Note: the PDK is modified. The flow below ran on ASAP7 with modified .lib files, in which the cells' delays, pin capacitances and power were randomly rescaled. The results are therefore not those of the original ASAP7. The other PDK files (.lef, .gds, wire RC) are unchanged.

--- config.mk ---
export PLATFORM = asap7
export DESIGN_NAME = simd_mac_sequencer
export DESIGN_NICKNAME = d
export VERILOG_FILES = /design/src/rtl/simd_mult_pkg.sv /design/src/rtl/eight_bit_multiplier.sv /design/src/rtl/simd_mac_sequencer.sv
export SDC_FILE = /design/constraint.sdc
export NUM_CORES = 1
export LEC_CHECK = 0
export BUFFER_PORTS_ARGS = -buffer_cell BUFx2_ASAP7_75t_R
export CORE_MARGIN = 0.75
export CORE_UTILIZATION = 40
export CORNER = WC
export CTS_BUF_LIST = BUFx8_ASAP7_75t_R
export CTS_CLUSTER_DIAMETER = 25
export DETAILED_ROUTE_END_ITERATION = 7
export GPL_ROUTABILITY_DRIVEN = 1
export PLACE_DENSITY = 0.61
export SLEW_MARGIN = 20
export SYNTH_ARGS = -nofsm -noshare
export SYNTH_HDL_FRONTEND = slang
export SYNTH_SLANG_ARGS = --single-unit
export TNS_END_PERCENT = 5
export WC_NLDM_LIB_FILES = /design/modified/asap7sc7p5t_AO_RVT_SS_nldm_211120.lib /design/modified/asap7sc7p5t_INVBUF_RVT_SS_nldm_220122.lib /design/modified/asap7sc7p5t_OA_RVT_SS_nldm_211120.lib /design/modified/asap7sc7p5t_SIMPLE_RVT_SS_nldm_211120.lib /design/modified/asap7sc7p5t_SEQ_RVT_SS_nldm_220123.lib
--- constraint.sdc ---
# times in ps, capacitances in fF
create_clock -name CLK -period 1536 [get_ports CLK]
set_clock_uncertainty 20 [all_clocks]
set_input_delay 76.8 -clock CLK [delete_from_list [all_inputs] [get_ports CLK]]
set_output_delay 76.8 -clock CLK [all_outputs]
set_load 2 [all_outputs]
--- src/rtl/simd_mult_pkg.sv ---
// Shared types for the SIMD multiply-accumulate path: precision modes, sequencer states, lane count.
// Pure declarations, no timing or flow control of its own.
// Imported by the sequencer top.
package simd_mult_pkg;

    typedef enum logic [1:0] {
        MODE_INT8 = 2'd0,
        MODE_INT4 = 2'd1,
        MODE_INT2 = 2'd2,
        MODE_RSVD = 2'd3
    } mode_e;

    typedef enum logic [1:0] {
        ST_IDLE  = 2'd0,
        ST_RUN   = 2'd1,
        ST_DRAIN = 2'd2,
        ST_DONE  = 2'd3
    } state_e;

    localparam int MAX_LANES = 4;

    // Number of live accumulator lanes for a precision mode; 0 for the reserved encoding.
    function automatic logic [2:0] lane_count(input mode_e mode);
        case (mode)
            MODE_INT8: lane_count = 3'd1;
            MODE_INT4: lane_count = 3'd2;
            MODE_INT2: lane_count = 3'd4;
            default:   lane_count = 3'd0;
        endcase
    endfunction

endpackage

--- src/rtl/eight_bit_multiplier.sv ---
// Unsigned 8x8 multiplier with packed INT4 (2 lanes) and INT2 (4 lanes) sub-products.
// Latency: purely combinational, zero cycles.
// Backpressure: none; outputs follow the operands.
module eight_bit_multiplier (
    input  logic [7:0]  a,
    input  logic [7:0]  b,
    output logic [15:0] result,
    output logic [7:0]  result_int4_0,
    output logic [7:0]  result_int4_1,
    output logic [3:0]  result_int2_0,
    output logic [3:0]  result_int2_1,
    output logic [3:0]  result_int2_2,
    output logic [3:0]  result_int2_3
);

    assign result        = {8'd0, a} * {8'd0, b};
    assign result_int4_0 = {4'd0, a[3:0]} * {4'd0, b[3:0]};
    assign result_int4_1 = {4'd0, a[7:4]} * {4'd0, b[7:4]};
    assign result_int2_0 = {2'd0, a[1:0]} * {2'd0, b[1:0]};
    assign result_int2_1 = {2'd0, a[3:2]} * {2'd0, b[3:2]};
    assign result_int2_2 = {2'd0, a[5:4]} * {2'd0, b[5:4]};
    assign result_int2_3 = {2'd0, a[7:6]} * {2'd0, b[7:6]};

endmodule

--- src/rtl/simd_mac_sequencer.sv ---
// Job sequencer turning the SIMD multiplier into a lane-wise dot-product engine.
// Latency: last operand beat accepted at t -> out_valid at t+2; zero-length job -> out_valid at t+1.
// Backpressure: in_ready only in RUN; result held in DONE until out_ready.
module simd_mac_sequencer
    import simd_mult_pkg::*;
#(
    parameter int ACC_W = 24
) (
    input  logic                         CLK,
    input  logic                         nrst,
    input  logic                         cfg_start,
    input  logic [1:0]                   cfg_mode,
    input  logic [7:0]                   cfg_len,
    input  logic                         in_valid,
    output logic                         in_ready,
    input  logic [7:0]                   in_a,
    input  logic [7:0]                   in_b,
    output logic                         out_valid,
    input  logic                         out_ready,
    output logic [MAX_LANES*ACC_W-1:0]   out_acc,
    output logic                         out_ovf,
    output logic                         busy,
    output logic                         cfg_err
);

    state_e             state;
    mode_e              mode_q;
    logic [7:0]         beats_left;
    logic               s1_vld;
    logic [7:0]         s1_a;
    logic [7:0]         s1_b;
    logic [ACC_W-1:0]   acc [MAX_LANES];
    logic               ovf_q;
    logic               cfg_err_q;

    logic [15:0]        mul_result;
    logic [7:0]         mul_int4 [2];
    logic [3:0]         mul_int2 [4];
    logic [ACC_W-1:0]   lane_prod [MAX_LANES];
    logic [ACC_W:0]     lane_sum [MAX_LANES];
    logic               wrap_any;

    logic               start_ok;
    logic               start_bad;
    logic               beat_acc;

    assign start_ok  = (state == ST_IDLE) && cfg_start && (mode_e'(cfg_mode) != MODE_RSVD);
    assign start_bad = (state == ST_IDLE) && cfg_start && (mode_e'(cfg_mode) == MODE_RSVD);
    assign beat_acc  = in_valid && in_ready;

    assign in_ready  = (state == ST_RUN);
    assign out_valid = (state == ST_DONE);
    assign busy      = (state != ST_IDLE);
    assign out_ovf   = ovf_q;
    assign cfg_err   = cfg_err_q;

    eight_bit_multiplier u_mult (
        .a             (s1_a),
        .b             (s1_b),
        .result        (mul_result),
        .result_int4_0 (mul_int4[0]),
        .result_int4_1 (mul_int4[1]),
        .result_int2_0 (mul_int2[0]),
        .result_int2_1 (mul_int2[1]),
        .result_int2_2 (mul_int2[2]),
        .result_int2_3 (mul_int2[3])
    );

    // Route multiplier outputs to lanes by the latched mode, zero-extended to ACC_W.
    always_comb begin
        for (int k = 0; k < MAX_LANES; k++) begin
            lane_prod[k] = '0;
        end
        case (mode_q)
            MODE_INT8: lane_prod[0] = ACC_W'(mul_result);
            MODE_INT4: begin
                lane_prod[0] = ACC_W'(mul_int4[0]);
                lane_prod[1] = ACC_W'(mul_int4[1]);
            end
            MODE_INT2: begin
                for (int k = 0; k < MAX_LANES; k++) begin
                    lane_prod[k] = ACC_W'(mul_int2[k]);
                end
            end
            default: ;
        endcase
    end

    // One extra bit per lane captures the carry that signals a wrap.
    always_comb begin
        wrap_any = 1'b0;
        for (int k = 0; k < MAX_LANES; k++) begin
            lane_sum[k] = {1'b0, acc[k]} + {1'b0, lane_prod[k]};
            wrap_any    = wrap_any | lane_sum[k][ACC_W];
        end
    end

    for (genvar k = 0; k < MAX_LANES; k++) begin : g_out
        localparam logic [2:0] LANE_IDX = 3'(k);
        assign out_acc[k*ACC_W +: ACC_W] = (LANE_IDX < lane_count(mode_q)) ? acc[k] : '0;
    end

    always_ff @(posedge CLK or negedge nrst) begin
        if (!nrst) begin
            state      <= ST_IDLE;
            mode_q     <= MODE_INT8;
            beats_left <= '0;
            s1_vld     <= 1'b0;
            s1_a       <= '0;
            s1_b       <= '0;
            cfg_err_q  <= 1'b0;
        end else begin
            cfg_err_q <= start_bad;
            s1_vld    <= beat_acc;
            if (beat_acc) begin
                s1_a <= in_a;
                s1_b <= in_b;
            end
            case (state)
                ST_IDLE: begin
                    if (start_ok) begin
                        mode_q     <= mode_e'(cfg_mode);
                        beats_left <= cfg_len;
                        state      <= (cfg_len == 8'd0) ? ST_DONE : ST_RUN;
                    end
                end
                ST_RUN: begin
                    if (beat_acc) begin
                        beats_left <= beats_left - 8'd1;
                        if (beats_left == 8'd1) begin
                            state <= ST_DRAIN;
                        end
                    end
                end
                ST_DRAIN: begin
                    // The last beat is in stage 1 now; its add lands on this edge.
                    if (s1_vld) begin
                        state <= ST_DONE;
                    end
                end
                ST_DONE: begin
                    if (out_ready) begin
                        state <= ST_IDLE;
                    end
                end
                default: state <= ST_IDLE;
            endcase
        end
    end

    always_ff @(posedge CLK or negedge nrst) begin
        if (!nrst) begin
            for (int k = 0; k < MAX_LANES; k++) begin
                acc[k] <= '0;
            end
            ovf_q <= 1'b0;
        end else if (start_ok) begin
            for (int k = 0; k < MAX_LANES; k++) begin
                acc[k] <= '0;
            end
            ovf_q <= 1'b0;
        end else if (s1_vld) begin
            for (int k = 0; k < MAX_LANES; k++) begin
                acc[k] <= lane_sum[k][ACC_W-1:0];
            end
            if (wrap_any) begin
                ovf_q <= 1'b1;
            end
        end
    end

endmodule

--- asap7_excerpts/config.mk ---
# Some lines of asap7/config.mk
# A value set with ?= is a default, which the design's own settings replace.
export DONT_USE_CELLS          = *x1p*_ASAP7* *xp*_ASAP7*
export DONT_USE_CELLS          += SDF* ICG*
export IO_PLACER_H             ?= M4
export IO_PLACER_V             ?= M5
export MIN_ROUTING_LAYER       ?= M2
export MIN_CLK_ROUTING_LAYER   ?= M4
export MAX_ROUTING_LAYER       ?= M7
--- asap7_excerpts/tech.lef ---
# Some lines of asap7/lef/asap7_tech_1x_201209.lef
LAYER M2
  TYPE ROUTING ;
  DIRECTION HORIZONTAL ;
  WIDTH 0.018 ;
  PITCH 0.045 0.036 ;
END M2
LAYER M3
  TYPE ROUTING ;
  DIRECTION VERTICAL ;
  PITCH 0.036 ;
  WIDTH 0.018 ;
END M3
LAYER M4
  TYPE ROUTING ;
  DIRECTION HORIZONTAL ;
  PITCH 0.048 ;
  WIDTH 0.024 ;
END M4
LAYER M5
  TYPE ROUTING ;
  DIRECTION VERTICAL ;
  PITCH 0.048 ;
  WIDTH 0.024 ;
END M5
LAYER M6
  TYPE ROUTING ;
  DIRECTION HORIZONTAL ;
  PITCH 0.064 ;
  WIDTH 0.032 ;
END M6
LAYER M7
  TYPE ROUTING ;
  DIRECTION VERTICAL ;
  PITCH 0.064 ;
  WIDTH 0.032 ;
  TYPE ROUTING ;
  DIRECTION VERTICAL ;
END M7
# Some lines of asap7/lef/asap7sc7p5t_28_R_1x_220121a.lef
SITE asap7sc7p5t
  CLASS CORE ;
  SIZE 0.054 BY 0.270 ;
END asap7sc7p5t
--- asap7_excerpts/setRC.tcl ---
# Some lines of asap7/setRC.tcl
# kohm/um and fF/um, for estimates until the routed wires are extracted.
set_layer_rc -layer M2 -resistance 4.62311E-02 -capacitance 1.84542E-01
set_layer_rc -layer M3 -resistance 3.63251E-02 -capacitance 1.53955E-01
set_layer_rc -layer M4 -resistance 2.03083E-02 -capacitance 1.89434E-01
set_layer_rc -layer M5 -resistance 1.93005E-02 -capacitance 1.71593E-01
set_layer_rc -layer M6 -resistance 1.18619E-02 -capacitance 1.76146E-01
set_layer_rc -layer M7 -resistance 1.25311E-02 -capacitance 1.47030E-01
set_wire_rc -signal -resistance 3.23151E-02 -capacitance 1.73323E-01
set_wire_rc -clock -resistance 5.13971E-02 -capacitance 1.44549E-01
--- asap7_excerpts/modified/cells.lib ---
/* Modified .lib (not the original ASAP7 values) */
/* Excerpt of the modified library that the flow read. Cells: for some kinds of gate, the type with
   the most instances after synthesis of run 1. Some cells of the worst setup path after synthesis
   of run 1 are included. Some of that path's arcs have their delay table, with only the index
   points near the path's slews and loads. Where several tables fit an arc's edges, the slowest sets
   its delay; tables that set no delay on this path are left out. Further tables are examples, with
   their first few index points only. All files have the units and conditions of the first. Other
   cells, attributes and tables are omitted. */
/* /design/modified/asap7sc7p5t_AO_RVT_SS_nldm_211120.lib (modified) */
library (asap7sc7p5t_AO_RVT_SS_nldm_211120) {
  delay_model : table_lookup;
  capacitive_load_unit (1,ff);
  leakage_power_unit : "1pW";
  time_unit : "1ps";
  voltage_unit : "1V";
  nom_voltage : 0.63;
  lu_table_template (delay_template_7x7_x1) {
    variable_1 : input_net_transition;
    variable_2 : total_output_net_capacitance;
  }
  cell (AO21x1_ASAP7_75t_R) {
    area : 0.08748;
    leakage_power () {
      value : 1116.9;
    }
    pin (Y) {
      direction : output;
      function : "(A1 * A2) + (B)";
    }
    pin (A1) {
      direction : input;
      capacitance : 0.483636;
      rise_capacitance : 0.483636;
      fall_capacitance : 0.476636;
    }
    pin (A2) {
      direction : input;
      capacitance : 0.496557;
      rise_capacitance : 0.496333;
      fall_capacitance : 0.496557;
    }
    pin (B) {
      direction : input;
      capacitance : 0.497393;
      rise_capacitance : 0.493821;
      fall_capacitance : 0.497393;
    }
  }
  cell (AO33x2_ASAP7_75t_R) {
    area : 0.1458;
    pin (Y) {
      direction : output;
      function : "(A1 * A2 * A3) + (B1 * B2 * B3)";
      timing () {
        related_pin : "B1";
        timing_sense : positive_unate;
        timing_type : combinational;
        when : "(A1 * A2 * !A3 * B2 * B3)";
        cell_fall (delay_template_7x7_x1) {
          index_1 ("10, 20, 40");
          index_2 ("1.44, 2.88");
          values ( \
            "50.6657, 56.2425", \
            "52.9062, 58.4688", \
            "58.2052, 63.7988" \
          );
        }
      }
    }
    pin (A1) {
      direction : input;
      capacitance : 0.429729;
      rise_capacitance : 0.427251;
      fall_capacitance : 0.429729;
    }
    pin (A2) {
      direction : input;
      capacitance : 0.37137;
      rise_capacitance : 0.37137;
      fall_capacitance : 0.368644;
    }
    pin (A3) {
      direction : input;
      capacitance : 0.403048;
      rise_capacitance : 0.403048;
      fall_capacitance : 0.398939;
    }
    pin (B1) {
      direction : input;
      capacitance : 0.460741;
      rise_capacitance : 0.460741;
      fall_capacitance : 0.460691;
    }
    pin (B2) {
      direction : input;
      capacitance : 0.40645;
      rise_capacitance : 0.40645;
      fall_capacitance : 0.401717;
    }
    pin (B3) {
      direction : input;
      capacitance : 0.425945;
      rise_capacitance : 0.425945;
      fall_capacitance : 0.420409;
    }
  }
}
/* /design/modified/asap7sc7p5t_INVBUF_RVT_SS_nldm_220122.lib (modified) */
library (asap7sc7p5t_INVBUF_RVT_SS_nldm_211120) {
  lu_table_template (delay_template_7x7_x1) {
    variable_1 : input_net_transition;
    variable_2 : total_output_net_capacitance;
  }
  cell (BUFx2_ASAP7_75t_R) {
    area : 0.0729;
    leakage_power () {
      value : 2112.21;
    }
    pin (Y) {
      direction : output;
      function : "A";
      timing () {
        related_pin : "A";
        timing_sense : positive_unate;
        timing_type : combinational;
        cell_rise (delay_template_7x7_x1) {
          index_1 ("10, 20, 40");
          index_2 ("2.88, 5.76, 11.52");
          values ( \
            "26.8818, 35.0088, 50.9579", \
            "29.8948, 38.1139, 54.0005", \
            "35.6965, 43.9232, 59.7385" \
          );
        }
      }
    }
    pin (A) {
      direction : input;
      capacitance : 0.49637;
      rise_capacitance : 0.49637;
      fall_capacitance : 0.496248;
    }
  }
  cell (INVx1_ASAP7_75t_R) {
    area : 0.04374;
    leakage_power () {
      value : 480.867;
    }
    pin (Y) {
      direction : output;
      function : "!A";
      timing () {
        related_pin : "A";
        timing_sense : negative_unate;
        timing_type : combinational;
        cell_rise (delay_template_7x7_x1) {
          index_1 ("20, 40, 80");
          index_2 ("2.88, 5.76");
          values ( \
            "35.1787, 57.2441", \
            "44.287, 66.4162", \
            "59.9088, 84.6462" \
          );
        }
      }
    }
    pin (A) {
      direction : input;
      capacitance : 0.590341;
      rise_capacitance : 0.590341;
      fall_capacitance : 0.589674;
    }
  }
}
/* /design/modified/asap7sc7p5t_OA_RVT_SS_nldm_211120.lib (modified) */
library (asap7sc7p5t_OA_RVT_SS_nldm_211120) {
  lu_table_template (delay_template_7x7_x1) {
    variable_1 : input_net_transition;
    variable_2 : total_output_net_capacitance;
  }
  cell (OA21x2_ASAP7_75t_R) {
    area : 0.10206;
    pin (Y) {
      direction : output;
      function : "(A1 * B) + (A2 * B)";
      timing () {
        related_pin : "A2";
        timing_sense : positive_unate;
        timing_type : combinational;
        cell_fall (delay_template_7x7_x1) {
          index_1 ("10, 20, 40");
          index_2 ("1.44, 2.88");
          values ( \
            "38.6368, 44.0899", \
            "41.4546, 46.9128", \
            "47.8427, 53.2735" \
          );
        }
      }
    }
    pin (A1) {
      direction : input;
      capacitance : 0.620736;
      rise_capacitance : 0.615081;
      fall_capacitance : 0.620736;
    }
    pin (A2) {
      direction : input;
      capacitance : 0.656938;
      rise_capacitance : 0.656938;
      fall_capacitance : 0.655995;
    }
    pin (B) {
      direction : input;
      capacitance : 0.643246;
      rise_capacitance : 0.643246;
      fall_capacitance : 0.635912;
    }
  }
  cell (OAI21x1_ASAP7_75t_R) {
    area : 0.11664;
    leakage_power () {
      value : 1451;
    }
    pin (Y) {
      direction : output;
      function : "(!A1 * !A2) + (!B)";
    }
    pin (A1) {
      direction : input;
      capacitance : 1.24417;
      rise_capacitance : 1.24417;
      fall_capacitance : 1.23236;
    }
    pin (A2) {
      direction : input;
      capacitance : 1.05798;
      rise_capacitance : 1.05798;
      fall_capacitance : 1.05572;
    }
    pin (B) {
      direction : input;
      capacitance : 1.41275;
      rise_capacitance : 1.41163;
      fall_capacitance : 1.41275;
    }
  }
}
/* /design/modified/asap7sc7p5t_SIMPLE_RVT_SS_nldm_211120.lib (modified) */
library (asap7sc7p5t_SIMPLE_RVT_SS_nldm_211120) {
  lu_table_template (delay_template_7x7_x1) {
    variable_1 : input_net_transition;
    variable_2 : total_output_net_capacitance;
  }
  power_lut_template (power_template_7x7_x1) {
    variable_1 : input_transition_time;
    variable_2 : total_output_net_capacitance;
  }
  cell (AND3x1_ASAP7_75t_R) {
    area : 0.08748;
    leakage_power () {
      value : 934.836;
    }
    pin (Y) {
      direction : output;
      function : "(A * B * C)";
      timing () {
        related_pin : "C";
        timing_sense : positive_unate;
        timing_type : combinational;
        cell_rise (delay_template_7x7_x1) {
          index_1 ("5, 10, 20, 40");
          index_2 ("0.72, 1.44, 2.88");
          values ( \
            "45.1006, 52.887, 66.429", \
            "46.7017, 54.4863, 68.0121", \
            "49.4451, 57.1936, 70.7137", \
            "54.4286, 62.2072, 75.6996" \
          );
        }
      }
    }
    pin (A) {
      direction : input;
      capacitance : 0.713268;
      rise_capacitance : 0.71116;
      fall_capacitance : 0.713268;
    }
    pin (B) {
      direction : input;
      capacitance : 0.664473;
      rise_capacitance : 0.664473;
      fall_capacitance : 0.652579;
    }
    pin (C) {
      direction : input;
      capacitance : 0.663446;
      rise_capacitance : 0.663446;
      fall_capacitance : 0.649254;
    }
  }
  cell (FAx1_ASAP7_75t_R) {
    area : 0.20412;
    leakage_power () {
      value : 1983.11;
    }
    pin (CON) {
      direction : output;
      function : "(!A * !B) + (!A * !CI) + (!B * !CI)";
      internal_power () {
        related_pin : "CI";
        when : "(!A * B)";
        rise_power (power_template_7x7_x1) {
          index_1 ("5, 10, 20");
          index_2 ("0.72, 1.44, 2.88");
          values ( \
            "0.177153, 0.177784, 0.178615", \
            "0.176073, 0.177163, 0.178201", \
            "0.17333, 0.174688, 0.176341" \
          );
        }
      }
    }
    pin (SN) {
      direction : output;
      function : "(A * B * !CI) + (A * !B * CI) + (!A * B * CI) + (!A * !B * !CI)";
    }
    pin (A) {
      direction : input;
      capacitance : 2.16903;
      rise_capacitance : 2.16903;
      fall_capacitance : 2.16477;
    }
    pin (B) {
      direction : input;
      capacitance : 2.3733;
      rise_capacitance : 2.37199;
      fall_capacitance : 2.3733;
    }
    pin (CI) {
      direction : input;
      capacitance : 1.80097;
      rise_capacitance : 1.79503;
      fall_capacitance : 1.80097;
    }
  }
  cell (MAJx2_ASAP7_75t_R) {
    area : 0.13122;
    pin (Y) {
      direction : output;
      function : "(A * B) + (A * C) + (B * C)";
      timing () {
        related_pin : "C";
        timing_sense : positive_unate;
        timing_type : combinational;
        when : "(!A * B)";
        cell_fall (delay_template_7x7_x1) {
          index_1 ("10, 20, 40");
          index_2 ("1.44, 2.88");
          values ( \
            "36.6345, 41.3264", \
            "39.1981, 43.8776", \
            "43.7845, 48.4557" \
          );
        }
      }
    }
    pin (A) {
      direction : input;
      capacitance : 0.717085;
      rise_capacitance : 0.716716;
      fall_capacitance : 0.717085;
    }
    pin (B) {
      direction : input;
      capacitance : 1.34964;
      rise_capacitance : 1.3388;
      fall_capacitance : 1.34964;
    }
    pin (C) {
      direction : input;
      capacitance : 1.13858;
      rise_capacitance : 1.13858;
      fall_capacitance : 1.13638;
    }
  }
  cell (NAND2x1_ASAP7_75t_R) {
    area : 0.08748;
    leakage_power () {
      value : 877.114;
    }
    pin (Y) {
      direction : output;
      function : "(!A) + (!B)";
      timing () {
        related_pin : "A";
        timing_sense : negative_unate;
        timing_type : combinational;
        cell_rise (delay_template_7x7_x1) {
          index_1 ("5, 10");
          index_2 ("0.72, 1.44");
          values ( \
            "15.7, 20.6783", \
            "17.4246, 22.4456" \
          );
        }
      }
    }
    pin (A) {
      direction : input;
      capacitance : 1.16537;
      rise_capacitance : 1.16537;
      fall_capacitance : 1.12445;
    }
    pin (B) {
      direction : input;
      capacitance : 1.1648;
      rise_capacitance : 1.16468;
      fall_capacitance : 1.1648;
    }
  }
  cell (NOR2x1_ASAP7_75t_R) {
    area : 0.08748;
    leakage_power () {
      value : 1420.16;
    }
    pin (Y) {
      direction : output;
      function : "(!A * !B)";
      timing () {
        related_pin : "A";
        timing_sense : negative_unate;
        timing_type : combinational;
        cell_fall (delay_template_7x7_x1) {
          index_1 ("40, 80");
          index_2 ("0.72, 1.44, 2.88, 5.76");
          values ( \
            "23.4221, 28.0615, 35.6006, 49.3661", \
            "32.2565, 38.4919, 48.7043, 64.8669" \
          );
        }
      }
      internal_power () {
        related_pin : "B";
        rise_power (power_template_7x7_x1) {
          index_1 ("5, 10");
          index_2 ("0.72, 1.44, 2.88");
          values ( \
            "0.320523, 0.325188, 0.327749", \
            "0.311929, 0.317525, 0.322205" \
          );
        }
      }
    }
    pin (A) {
      direction : input;
      capacitance : 1.13765;
      rise_capacitance : 1.10484;
      fall_capacitance : 1.13765;
    }
    pin (B) {
      direction : input;
      capacitance : 1.15634;
      rise_capacitance : 1.15634;
      fall_capacitance : 1.15426;
    }
  }
  cell (OR3x1_ASAP7_75t_R) {
    area : 0.08748;
    leakage_power () {
      value : 1382;
    }
    pin (Y) {
      direction : output;
      function : "(A) + (B) + (C)";
      timing () {
        related_pin : "C";
        timing_sense : positive_unate;
        timing_type : combinational;
        cell_fall (delay_template_7x7_x1) {
          index_1 ("10, 20, 40");
          index_2 ("0.72, 1.44");
          values ( \
            "30.5554, 34.3708", \
            "31.94, 35.7495", \
            "34.4734, 38.2784" \
          );
        }
      }
    }
    pin (A) {
      direction : input;
      capacitance : 0.642539;
      rise_capacitance : 0.642539;
      fall_capacitance : 0.641674;
    }
    pin (B) {
      direction : input;
      capacitance : 0.597757;
      rise_capacitance : 0.590042;
      fall_capacitance : 0.597757;
    }
    pin (C) {
      direction : input;
      capacitance : 0.598366;
      rise_capacitance : 0.587913;
      fall_capacitance : 0.598366;
    }
  }
  cell (TIEHIx1_ASAP7_75t_R) {
    area : 0.04374;
    leakage_power () {
      value : 1.08338;
    }
    pin (H) {
      direction : output;
      function : "1";
    }
  }
  cell (XNOR2x2_ASAP7_75t_R) {
    area : 0.16038;
    leakage_power () {
      value : 2033.58;
    }
    pin (Y) {
      direction : output;
      function : "(A * B) + (!A * !B)";
      timing () {
        related_pin : "A";
        timing_sense : negative_unate;
        timing_type : combinational;
        when : "!B";
        cell_fall (delay_template_7x7_x1) {
          index_1 ("80, 160, 320");
          index_2 ("1.44, 2.88");
          values ( \
            "95.7628, 103.313", \
            "113.213, 120.694", \
            "138.906, 146.39" \
          );
        }
      }
    }
    pin (A) {
      direction : input;
      capacitance : 1.18187;
      rise_capacitance : 1.1808;
      fall_capacitance : 1.18187;
    }
    pin (B) {
      direction : input;
      capacitance : 1.12502;
      rise_capacitance : 1.12502;
      fall_capacitance : 1.01348;
    }
  }
}
/* /design/modified/asap7sc7p5t_SEQ_RVT_SS_nldm_220123.lib (modified) */
library (asap7sc7p5t_SEQ_RVT_SS_nldm_220123) {
  lu_table_template (delay_template_7x7) {
    variable_1 : input_net_transition;
    variable_2 : total_output_net_capacitance;
  }
  power_lut_template (passive_power_template_7x1) {
    variable_1 : input_transition_time;
  }
  cell (DFFASRHQNx1_ASAP7_75t_R) {
    area : 0.37908;
    leakage_power () {
      value : 3483.82;
    }
    pin (QN) {
      direction : output;
      function : "IQN";
      timing () {
        related_pin : "CLK";
        timing_sense : non_unate;
        timing_type : rising_edge;
        cell_rise (delay_template_7x7) {
          index_1 ("5, 10, 20");
          index_2 ("0.72, 1.44");
          values ( \
            "55.8042, 61.821", \
            "57.1673, 63.195", \
            "59.9188, 65.9523" \
          );
        }
      }
    }
    pin (CLK) {
      direction : input;
      capacitance : 0.611915;
      rise_capacitance : 0.611915;
      fall_capacitance : 0.611088;
      internal_power () {
        when : "(!D * !RESETN * !SETN * !QN)";
        rise_power (passive_power_template_7x1) {
          index_1 ("5, 10, 20");
          values ( \
            "0.350242, 0.347648, 0.34354" \
          );
        }
      }
    }
    pin (D) {
      direction : input;
      capacitance : 0.744214;
      rise_capacitance : 0.744214;
      fall_capacitance : 0.735587;
    }
    pin (RESETN) {
      direction : input;
      capacitance : 0.992675;
      rise_capacitance : 0.992675;
      fall_capacitance : 0.988503;
    }
    pin (SETN) {
      direction : input;
      capacitance : 1.44724;
      rise_capacitance : 1.44724;
      fall_capacitance : 1.44652;
    }
    ff (IQN,IQNN) {
      clear : "!SETN";
      clocked_on : "CLK";
      next_state : "!D";
      preset : "!RESETN";
    }
  }
}
# results with the modified .lib
### Cells and area after synthesis of run 1, for the excerpt's cell types

Cells by type:

| cell type | count | total area (µm²) |
|---|---|---|
| NOR2x1 | 186 | 16.271 |
| DFFASRHQNx1 | 127 | 48.143 |
| INVx1 | 105 | 4.593 |
| NAND2x1 | 83 | 7.261 |
| BUFx2 | 73 | 5.322 |
| AND3x1 | 67 | 5.861 |
| OR3x1 | 64 | 5.599 |
| FAx1 | 54 | 11.022 |
| XNOR2x2 | 52 | 8.340 |
| AO21x1 | 45 | 3.937 |
| OAI21x1 | 38 | 4.432 |
| MAJx2 | 28 | 3.674 |
| OA21x2 | 25 | 2.552 |
| AO33x2 | 1 | 0.146 |
| TIEHIx1 | 1 | 0.044 |
| types not in the excerpt (33) | 300 | 34.744 |
| total | 1249 | 161.940 |

### Cell delays on the worst setup path before layout of run 1

No wires, ideal clock.

| start of the path | value |
|---|---|
| path kind | flip-flop to flip-flop |
| launch clock arrival | 0.0 ps |

Arcs:

| cell type | pins | edge in and out | input slew (ps) | output load (fF) | arc delay (ps) | arrival at the output (ps) |
|---|---|---|---|---|---|---|
| DFFASRHQNx1 | CLK -> QN | rise -> rise | 0.0 | 0.50 | 52.6 | 52.6 |
| BUFx2 | A -> Y | rise -> rise | 19.5 | 2.90 | 29.8 | 82.4 |
| BUFx2 | A -> Y | rise -> rise | 22.6 | 10.59 | 52.2 | 134.6 |
| NOR2x1 | A -> Y | rise -> fall | 68.1 | 2.42 | 41.8 | 176.4 |
| INVx1 | A -> Y | fall -> rise | 43.3 | 2.96 | 46.2 | 222.6 |
| FAx1 | B -> CON | rise -> fall | 61.3 | 2.37 | 48.3 | 270.8 |
| FAx1 | CON -> SN | fall -> rise | 59.4 | 1.76 | 38.1 | 308.9 |
| XNOR2x2 | A -> Y | rise -> fall | 86.9 | 2.32 | 101.9 | 410.8 |
| XOR2x2 | B -> Y | fall -> rise | 32.4 | 2.37 | 82.7 | 493.5 |
| FAx1 | B -> CON | rise -> fall | 37.8 | 3.02 | 46.4 | 539.9 |
| FAx1 | CON -> SN | fall -> rise | 69.9 | 1.78 | 40.9 | 580.8 |
| INVx1 | A -> Y | rise -> fall | 88.0 | 2.37 | 49.6 | 630.4 |
| (+8 left out) | -- | -- | -- | -- | -- | -- |
| AO221x1 | C -> Y | fall -> fall | 28.9 | 0.46 | 41.2 | 998.2 |
| AO33x2 | B1 -> Y | fall -> fall | 14.3 | 1.63 | 52.4 | 1050.6 |
| AND2x2 | B -> Y | fall -> fall | 22.2 | 1.72 | 46.8 | 1097.3 |
| OR3x1 | C -> Y | fall -> fall | 22.4 | 0.66 | 31.9 | 1129.2 |
| OA21x2 | A2 -> Y | fall -> fall | 12.9 | 1.56 | 39.9 | 1169.1 |
| OA211x2 | B -> Y | fall -> fall | 19.0 | 0.99 | 57.0 | 1226.1 |
| OA31x2 | A1 -> Y | fall -> fall | 22.9 | 2.15 | 44.9 | 1271.1 |
| MAJx2 | C -> Y | fall -> fall | 24.8 | 1.06 | 39.0 | 1310.1 |
| OAI21x1 | A2 -> Y | fall -> rise | 15.4 | 2.16 | 27.8 | 1337.9 |
| MAJx2 | C -> Y | rise -> rise | 44.4 | 1.50 | 37.7 | 1375.7 |
| AND3x1 | C -> Y | rise -> rise | 18.1 | 0.66 | 48.3 | 1423.9 |
| OA21x2 | A2 -> Y | rise -> rise | 27.4 | 0.74 | 35.0 | 1458.9 |

| end of the path | value |
|---|---|
| arrival time | 1458.9 ps |
| required time | 1490.4 ps |
| setup slack | 31.4 ps |

# results with the modified .lib
==> impl_metrics.ini, run 1 <==
[route]
routedWlPerCell_um = 2.09
route.m4.wl_um = 269
first_pass_iters = 4
wl_m3_mm = 1.75
top_layer_used = M5
vias = 11600
wl_m2_mm = 1.34
vias_per_cell = 7.01
drtIter0Drc = 297
drtAntennaViolNets = 0
drc = 0
wl_mm = 3.45

[global_route]
grtUsageTotal_pct = 9.12
grt_max_degree = 69
grt_pass1_wl_mm = 5.41
grt_pass1_vias = 10700
gr-total-overflow = 0

[timing]
whs_ps = 6.75
clock.fmax_ghz = 0.674
fin_tns_setup_ps = 0
max-slew-margin-rel_pct = 26.8
setup_viol = 0
post-route-period-util_pct = 96.6
finalCriticalPeriod_ps = 1484
slew_violations = 0
final-hold-violation-count = 0
rsz0062_at_grt = false
tightestPinTransition_ps = 234

[worst_hold_path]
hold_class = in2reg

[yosys]
synth_ff_type = DFFASRHQNx1
synth_comb_area_leader = simple AND/OR/NAND/NOR gates
yosysUniqueCellTypes = 48
synth_seq_cells = 127
syn_inst = 1249
synth_xor_area_share_pct = 8.77
synth_fa_ha_area_share_pct = 9.08
syn_area_per_cell_um2 = 0.130
ys_seq_area_share_pct = 29.7
synth_compound_area_share_pct = 13.4
yosys.area_share.simple_pct = 32.5
ys_warn_count = 1
netlist_area_um2 = 162
async_flop_share_pct = 100

[cells_and_area]
postLayoutCellArea_um2 = 184
instances_no_fill = 1648
drive_gt1_share_pct = 33.7
area_delta_synth_final_pct = 13.7
nNetsFinal = 1572
antennaDiodeCount = 0

[place]
dp_hpwl_mm = 2.67
globalplace.congestion = 0.573
dpl_cell_area_um2 = 178
port_buffers = 131
placed_cells = 1602

[status]
status = finished, final reports clean

[clock_network]
h-tree-depth = 4
clk_pin_slew_ps = 23
clock-root-buffer = BUFx8
post_cts_resized = 0
clock-sinks = 127
clk_latency_ps = 80
cts_tree = built
numCtsBuffers = 17
cts.path.max_buffers = 2

[power_and_ir_drop]
switching_share_pct = 24.6
p_total_uw = 180
power_density_nw_per_um2 = 979
p_comb_share_pct = 5.2
intPower_uw = 134
p_leak_uw = 2.08
peakVddDrop_mv = 0.500
pwr-share-seq_pct = 43.8
p_sw_uw = 44.4
power_frac_clock_pct = 51.0

[setup_path]
required_ps = 1572
worstSetupPathType = reg2reg
cp-end-kind = register
slowest_stage = XOR2x2
critical-path-top-cell-by-count = FAx1
cp_max_fo = 13
cp-start-kind = register
arrival_ps = 1520
cp_slowest_stage_delay_ps = 106

[die]
die_w_um = 21.6
core_area_um2 = 401
die_h_um = 21.6
die_area_um2 = 467
rows = 74
start_util_pct = 40.3
ioPinCount = 132

[run]
maxCapViolCount = 0
final cells by class:
| type | instances | area, µm² |
|---|---|---|
| inverter | 107 | 4.78 |
| clock inverter | 15 | 1.39 |
| multi-input combinational | 934 | 103 |
| timing repair buffer | 173 | 13.8 |
| sequential | 127 | 48.1 |
| tie | 127 | 5.55 |
| clock buffer | 17 | 2.97 |
| fill | 2136 | 217 |
| tap | 148 | 4.32 |
power groups by stage:
stage	Combinational [µW]	Sequential (µW)	Clock (µW)
2_1_floorplan	4.32	80.7	0
4_1_cts	8.73	78.9	93.1
6_report	9.37	78.8	92.0
5_1_grt	9.87	78.8	96.0
3_3_place_gp	8.59	80.7	0
3_5_place_dp	8.61	80.7	0
cell usage in the layout, fill, tap and decap left out, types with 5 or more instances in the layout:
| cell | synthesis | routed |
|---|---|---|
| BUFx3 | 7 | 32 |
| OR2x2 | 53 | 53 |
| NOR2x1 | 186 | 186 |
| INVx2 | 1 | 5 |
| DFFASRHQNx1 | 127 | 127 |
| AO221x1 | 6 | 6 |
| BUFx6f | 0 | 5 |
| INVx1 | 105 | 105 |
| AND2x2 | 61 | 61 |
| AO32x1 | 8 | 8 |
| XNOR2x1 | 5 | 5 |
| BUFx8 | 0 | 17 |
| OA31x2 | 5 | 5 |
| OR5x1 | 6 | 6 |
| AOI21x1 | 11 | 11 |
| OR3x1 | 64 | 64 |
| OAI21x1 | 38 | 38 |
| OR4x1 | 35 | 35 |
| AND4x1 | 6 | 6 |
| OA21x2 | 25 | 25 |
| AND3x1 | 67 | 67 |
| INVx4 | 1 | 5 |
| FAx1 | 54 | 54 |
| OA211x2 | 23 | 23 |
| AO21x1 | 45 | 44 |
| TIEHIx1 | 1 | 127 |
| BUFx2 | 73 | 135 |
| XOR2x2 | 30 | 30 |
| XNOR2x2 | 52 | 52 |
| AOI22x1 | 7 | 7 |
| NAND2x1 | 83 | 83 |
| MAJx2 | 28 | 28 |
stage by stage:
stage | setup slack [ps] | utilization, %
floorplan | 31.4 | -
global placement | 67.6 | 44.4
detailed placement | 50.3 | 44.4
CTS | 46.2 | 45.5
global route | 9.98 | 45.9
finish | 51.9 | 45.9
worst max-delay path: cells and delay by family, from the launching register on:
| family | cells | cell delay [ps] |
|---|---|---|
| compound gates | 10 | 478 |
| buf+inv | 3 | 130 |
| xor+xnor | 1 | 106 |
| fa+ha+maj | 6 | 359 |
| simple gates | 7 | 291 |
| flops | 1 | 73 |
kinds of logic (layout without fill, tap and decap cells):
kind of cell,count (synthesis),in the layout
and+or+nand+nor,580,580
buffers and inverters,187,312
AOI/OAI and AO/OA,184,184
DFF,127,127
xor gates and xnor gates,88,88
adders and majority gates,82,82
other,1,127
cell usage after synthesis, types with 23 or more instances:
master | number | area [µm²]
MAJx2 | 28 | 3.67
BUFx2 | 73 | 5.32
OR4x1 | 35 | 3.57
XNOR2x2 | 52 | 8.34
FAx1 | 54 | 11.0
OAI21x1 | 38 | 4.43
OR2x2 | 53 | 4.64
OR3x1 | 64 | 5.60
AND3x1 | 67 | 5.86
DFFASRHQNx1 | 127 | 48.1
AND2x2 | 61 | 5.34
INVx1 | 105 | 4.59
NOR2x1 | 186 | 16.3
OA211x2 | 23 | 2.68
NAND2x1 | 83 | 7.26
OA21x2 | 25 | 2.55
AO21x1 | 45 | 3.94
XOR2x2 | 30 | 4.81
what timing repair did:
item / in CTS / in global routing
endpoints found under the hold margin: 3 / 3
hold buffers: 2 / 3
setup buffers: 0 / 6
setup endpoints to repair: 0 / 4
path summary, 6_finish.rpt:
| kind | startpoint | end | slack [ps] | depth (start not counted) |
|---|---|---|---|---|
| worst max-delay path | s1_b[2] | acc[95] | 52 | 27 |
| worst min-delay path | in_a[2] | s1_a[2] | 7 | 2 |
| worst max register to register | s1_b[2] | acc[95] | 52 | 27 |
| worst min register to register | beats_left[5] | beats_left[5] | 54 | 1 |
| max in group asynchronous | nrst | s1_a[4] | 1266 | 4 |
| min in group asynchronous | nrst | acc[18] | 10 | 2 |
routing by layer:
| layer | up-vias | track usage, % |
|---|---|---|
| M1 | 4349 | - |
| M2 | 6566 | 21.3 |
| M3 | 545 | 18.7 |
| M4 | 98 | 1.99 |
| M5 | 0 | 2.37 |
| M6 | 0 | 0 |
| M7 | - | 0 |
flip-flops by register name, summed over array words and instances (netlist names):
register	flops
acc	96
beats_left	8
cfg_err	1
mode_q	2
out_ovf	1
s1_a	8
s1_b	8
s1_vld	1
state	2
(Power assumes the default switching activity.)
==> run 2: changes to the inputs <==
--- a/config.mk
+++ b/config.mk
@@ -14,6 +14,7 @@
 export DETAILED_ROUTE_END_ITERATION = 7
 export GPL_ROUTABILITY_DRIVEN = 1
 export PLACE_DENSITY = 0.61
+export REMOVE_ABC_BUFFERS = 1
 export SLEW_MARGIN = 20
 export SYNTH_ARGS = -nofsm -noshare
 export SYNTH_HDL_FRONTEND = slang
# results with the modified .lib
==> impl_metrics.ini, run 2 (synthesized netlist as in run 1, its figures left out) <==
[status]
status = finished, final reports clean

[power_and_ir_drop]
p_leak_uw = 2.08
p_total_uw = 184
power_density_nw_per_um2 = 997
peakVddDrop_mv = 0.688

[clock_network]
clk_pin_slew_ps = 25
h-tree-depth = 4
clock-sinks = 127
post_cts_resized = 0
numCtsBuffers = 17
clock-root-buffer = BUFx8
cts_tree = built
clk_latency_ps = 80
cts.path.max_buffers = 2

[global_route]
gr-total-overflow = 0
grt_pass1_wl_mm = 5.47
grtUsageTotal_pct = 9.16
grt_max_degree = 71
grt_pass1_vias = 10700

[die]
die_h_um = 21.6
start_util_pct = 40.3
die_w_um = 21.6
ioPinCount = 132
die_area_um2 = 467
rows = 74
core_area_um2 = 401

[timing]
worst_slack_ps = 47.0
slew_violations = 0
clock.fmax_ghz = 0.672
max-slew-margin-rel_pct = 20.0
finalCriticalPeriod_ps = 1489
tightestPinTransition_ps = 256
final-hold-violation-count = 0
post-route-period-util_pct = 96.9
setup_viol = 0

[cells_and_area]
layout_common_cells = 186 x NOR2x1, 131 x BUFx2, 127 x DFFASRHQNx1, 127 x TIEHIx1, 104 x INVx1
area_delta_synth_final_pct = 13.9
drive_gt1_share_pct = 33.6
final_core_util_pct = 45.9
largest_register_ffs = 96
antennaDiodeCount = 0
postLayoutCellArea_um2 = 184
largest_register = acc
instances_no_fill = 1646
layout_commonest_cell = NOR2x1
nNetsFinal = 1570

[setup_path]
slowest_stage = FAx1
cp_max_fo = 13
required_ps = 1571
arrival_ps = 1524
critical-path-top-cell-by-count = FAx1
cp_slowest_stage_delay_ps = 93
cp-end-kind = register
cp-start-kind = register
worstRegToRegCells = 28
worstSetupPathType = reg2reg

[run]
maxCapViolCount = 0

[route]
wl_mm = 3.49
vias = 11600
first_pass_iters = 4
drtAntennaViolNets = 0
routedWlPerCell_um = 2.12
vias_per_cell = 7.06
drc = 0
drtIter0Drc = 245

[place]
dpl_cell_area_um2 = 179
post-place-ws_ps = 8.81
placed_cells = 1608
globalplace.congestion = 0.583
port_buffers = 131
dp_hpwl_mm = 2.69

[worst_hold_path]
worst_hold_path.num_cells = 2
hold_class = in2reg
## run 2: worst max-delay path, delay by kind of cell (launching register included)
family,cells,cell delay [ps]
AO/OA/AOI/OAI,8,357
XOR/XNOR,1,74
adder cells (fa/ha/maj),8,468
buffers and inverters,5,217
flip-flops,1,75
AND/OR/NAND/NOR,6,249
## run 2: worst paths after layout
check	slack, ps	end	start
hold reg to reg	53	beats_left[7]	beats_left[7]
min in group asynchronous	8	acc[16]	nrst
setup reg to reg	47	acc[95]	s1_b[2]
setup / recovery	47	acc[95]	s1_b[2]
max in group asynchronous	1322	acc[10]	nrst
hold / removal	7	s1_a[4]	in_a[4]
## run 2: final cells by class
| cell class | instances | area, µm² |
|---|---|---|
| clock buffer | 17 | 2.97 |
| clock inverter | 15 | 2.23 |
| fill | 2155 | 217 |
| inverter | 107 | 4.78 |
| multi-input combinational | 934 | 103 |
| sequential | 127 | 48.1 |
| tap | 148 | 4.32 |
| tie | 127 | 5.55 |
| timing repair buffer | 171 | 13.3 |
## run 2: report_power, final
part           internal, µW  total, µW  switching, µW
Combinational          1.87       8.70           5.06
Sequential             78.6       78.8              0
Clock                  54.1       96.4           42.2
## run 2: per-layer routing
| layer | track usage, % | routed length [µm] | vias up |
|---|---|---|---|
| M5 | 1.86 | 67 | 0 |
| M3 | 18.4 | 1720 | 559 |
| M4 | 2.21 | 291 | 89 |
| M2 | 22.2 | 1410 | 6624 |
| M6 | 0 | 0 | 0 |
| M7 | 0 | 0 | - |
| M1 | - | - | 4343 |
## run 2: what timing repair did
item / in CTS / in global routing
endpoints found under the hold margin: 1 / 0
hold buffers: 1 / 0
setup buffers: 0 / 3
endpoints found under the setup margin: 0 / 3
## run 2: through the flow
step                hold WS (ps)  setup TNS (ps)
CTS                         3.57               0
detailed placement          52.9               0
finish                      6.71               0
global placement            51.9               0
floorplan                   35.9            -361
global route                1.91          -0.794
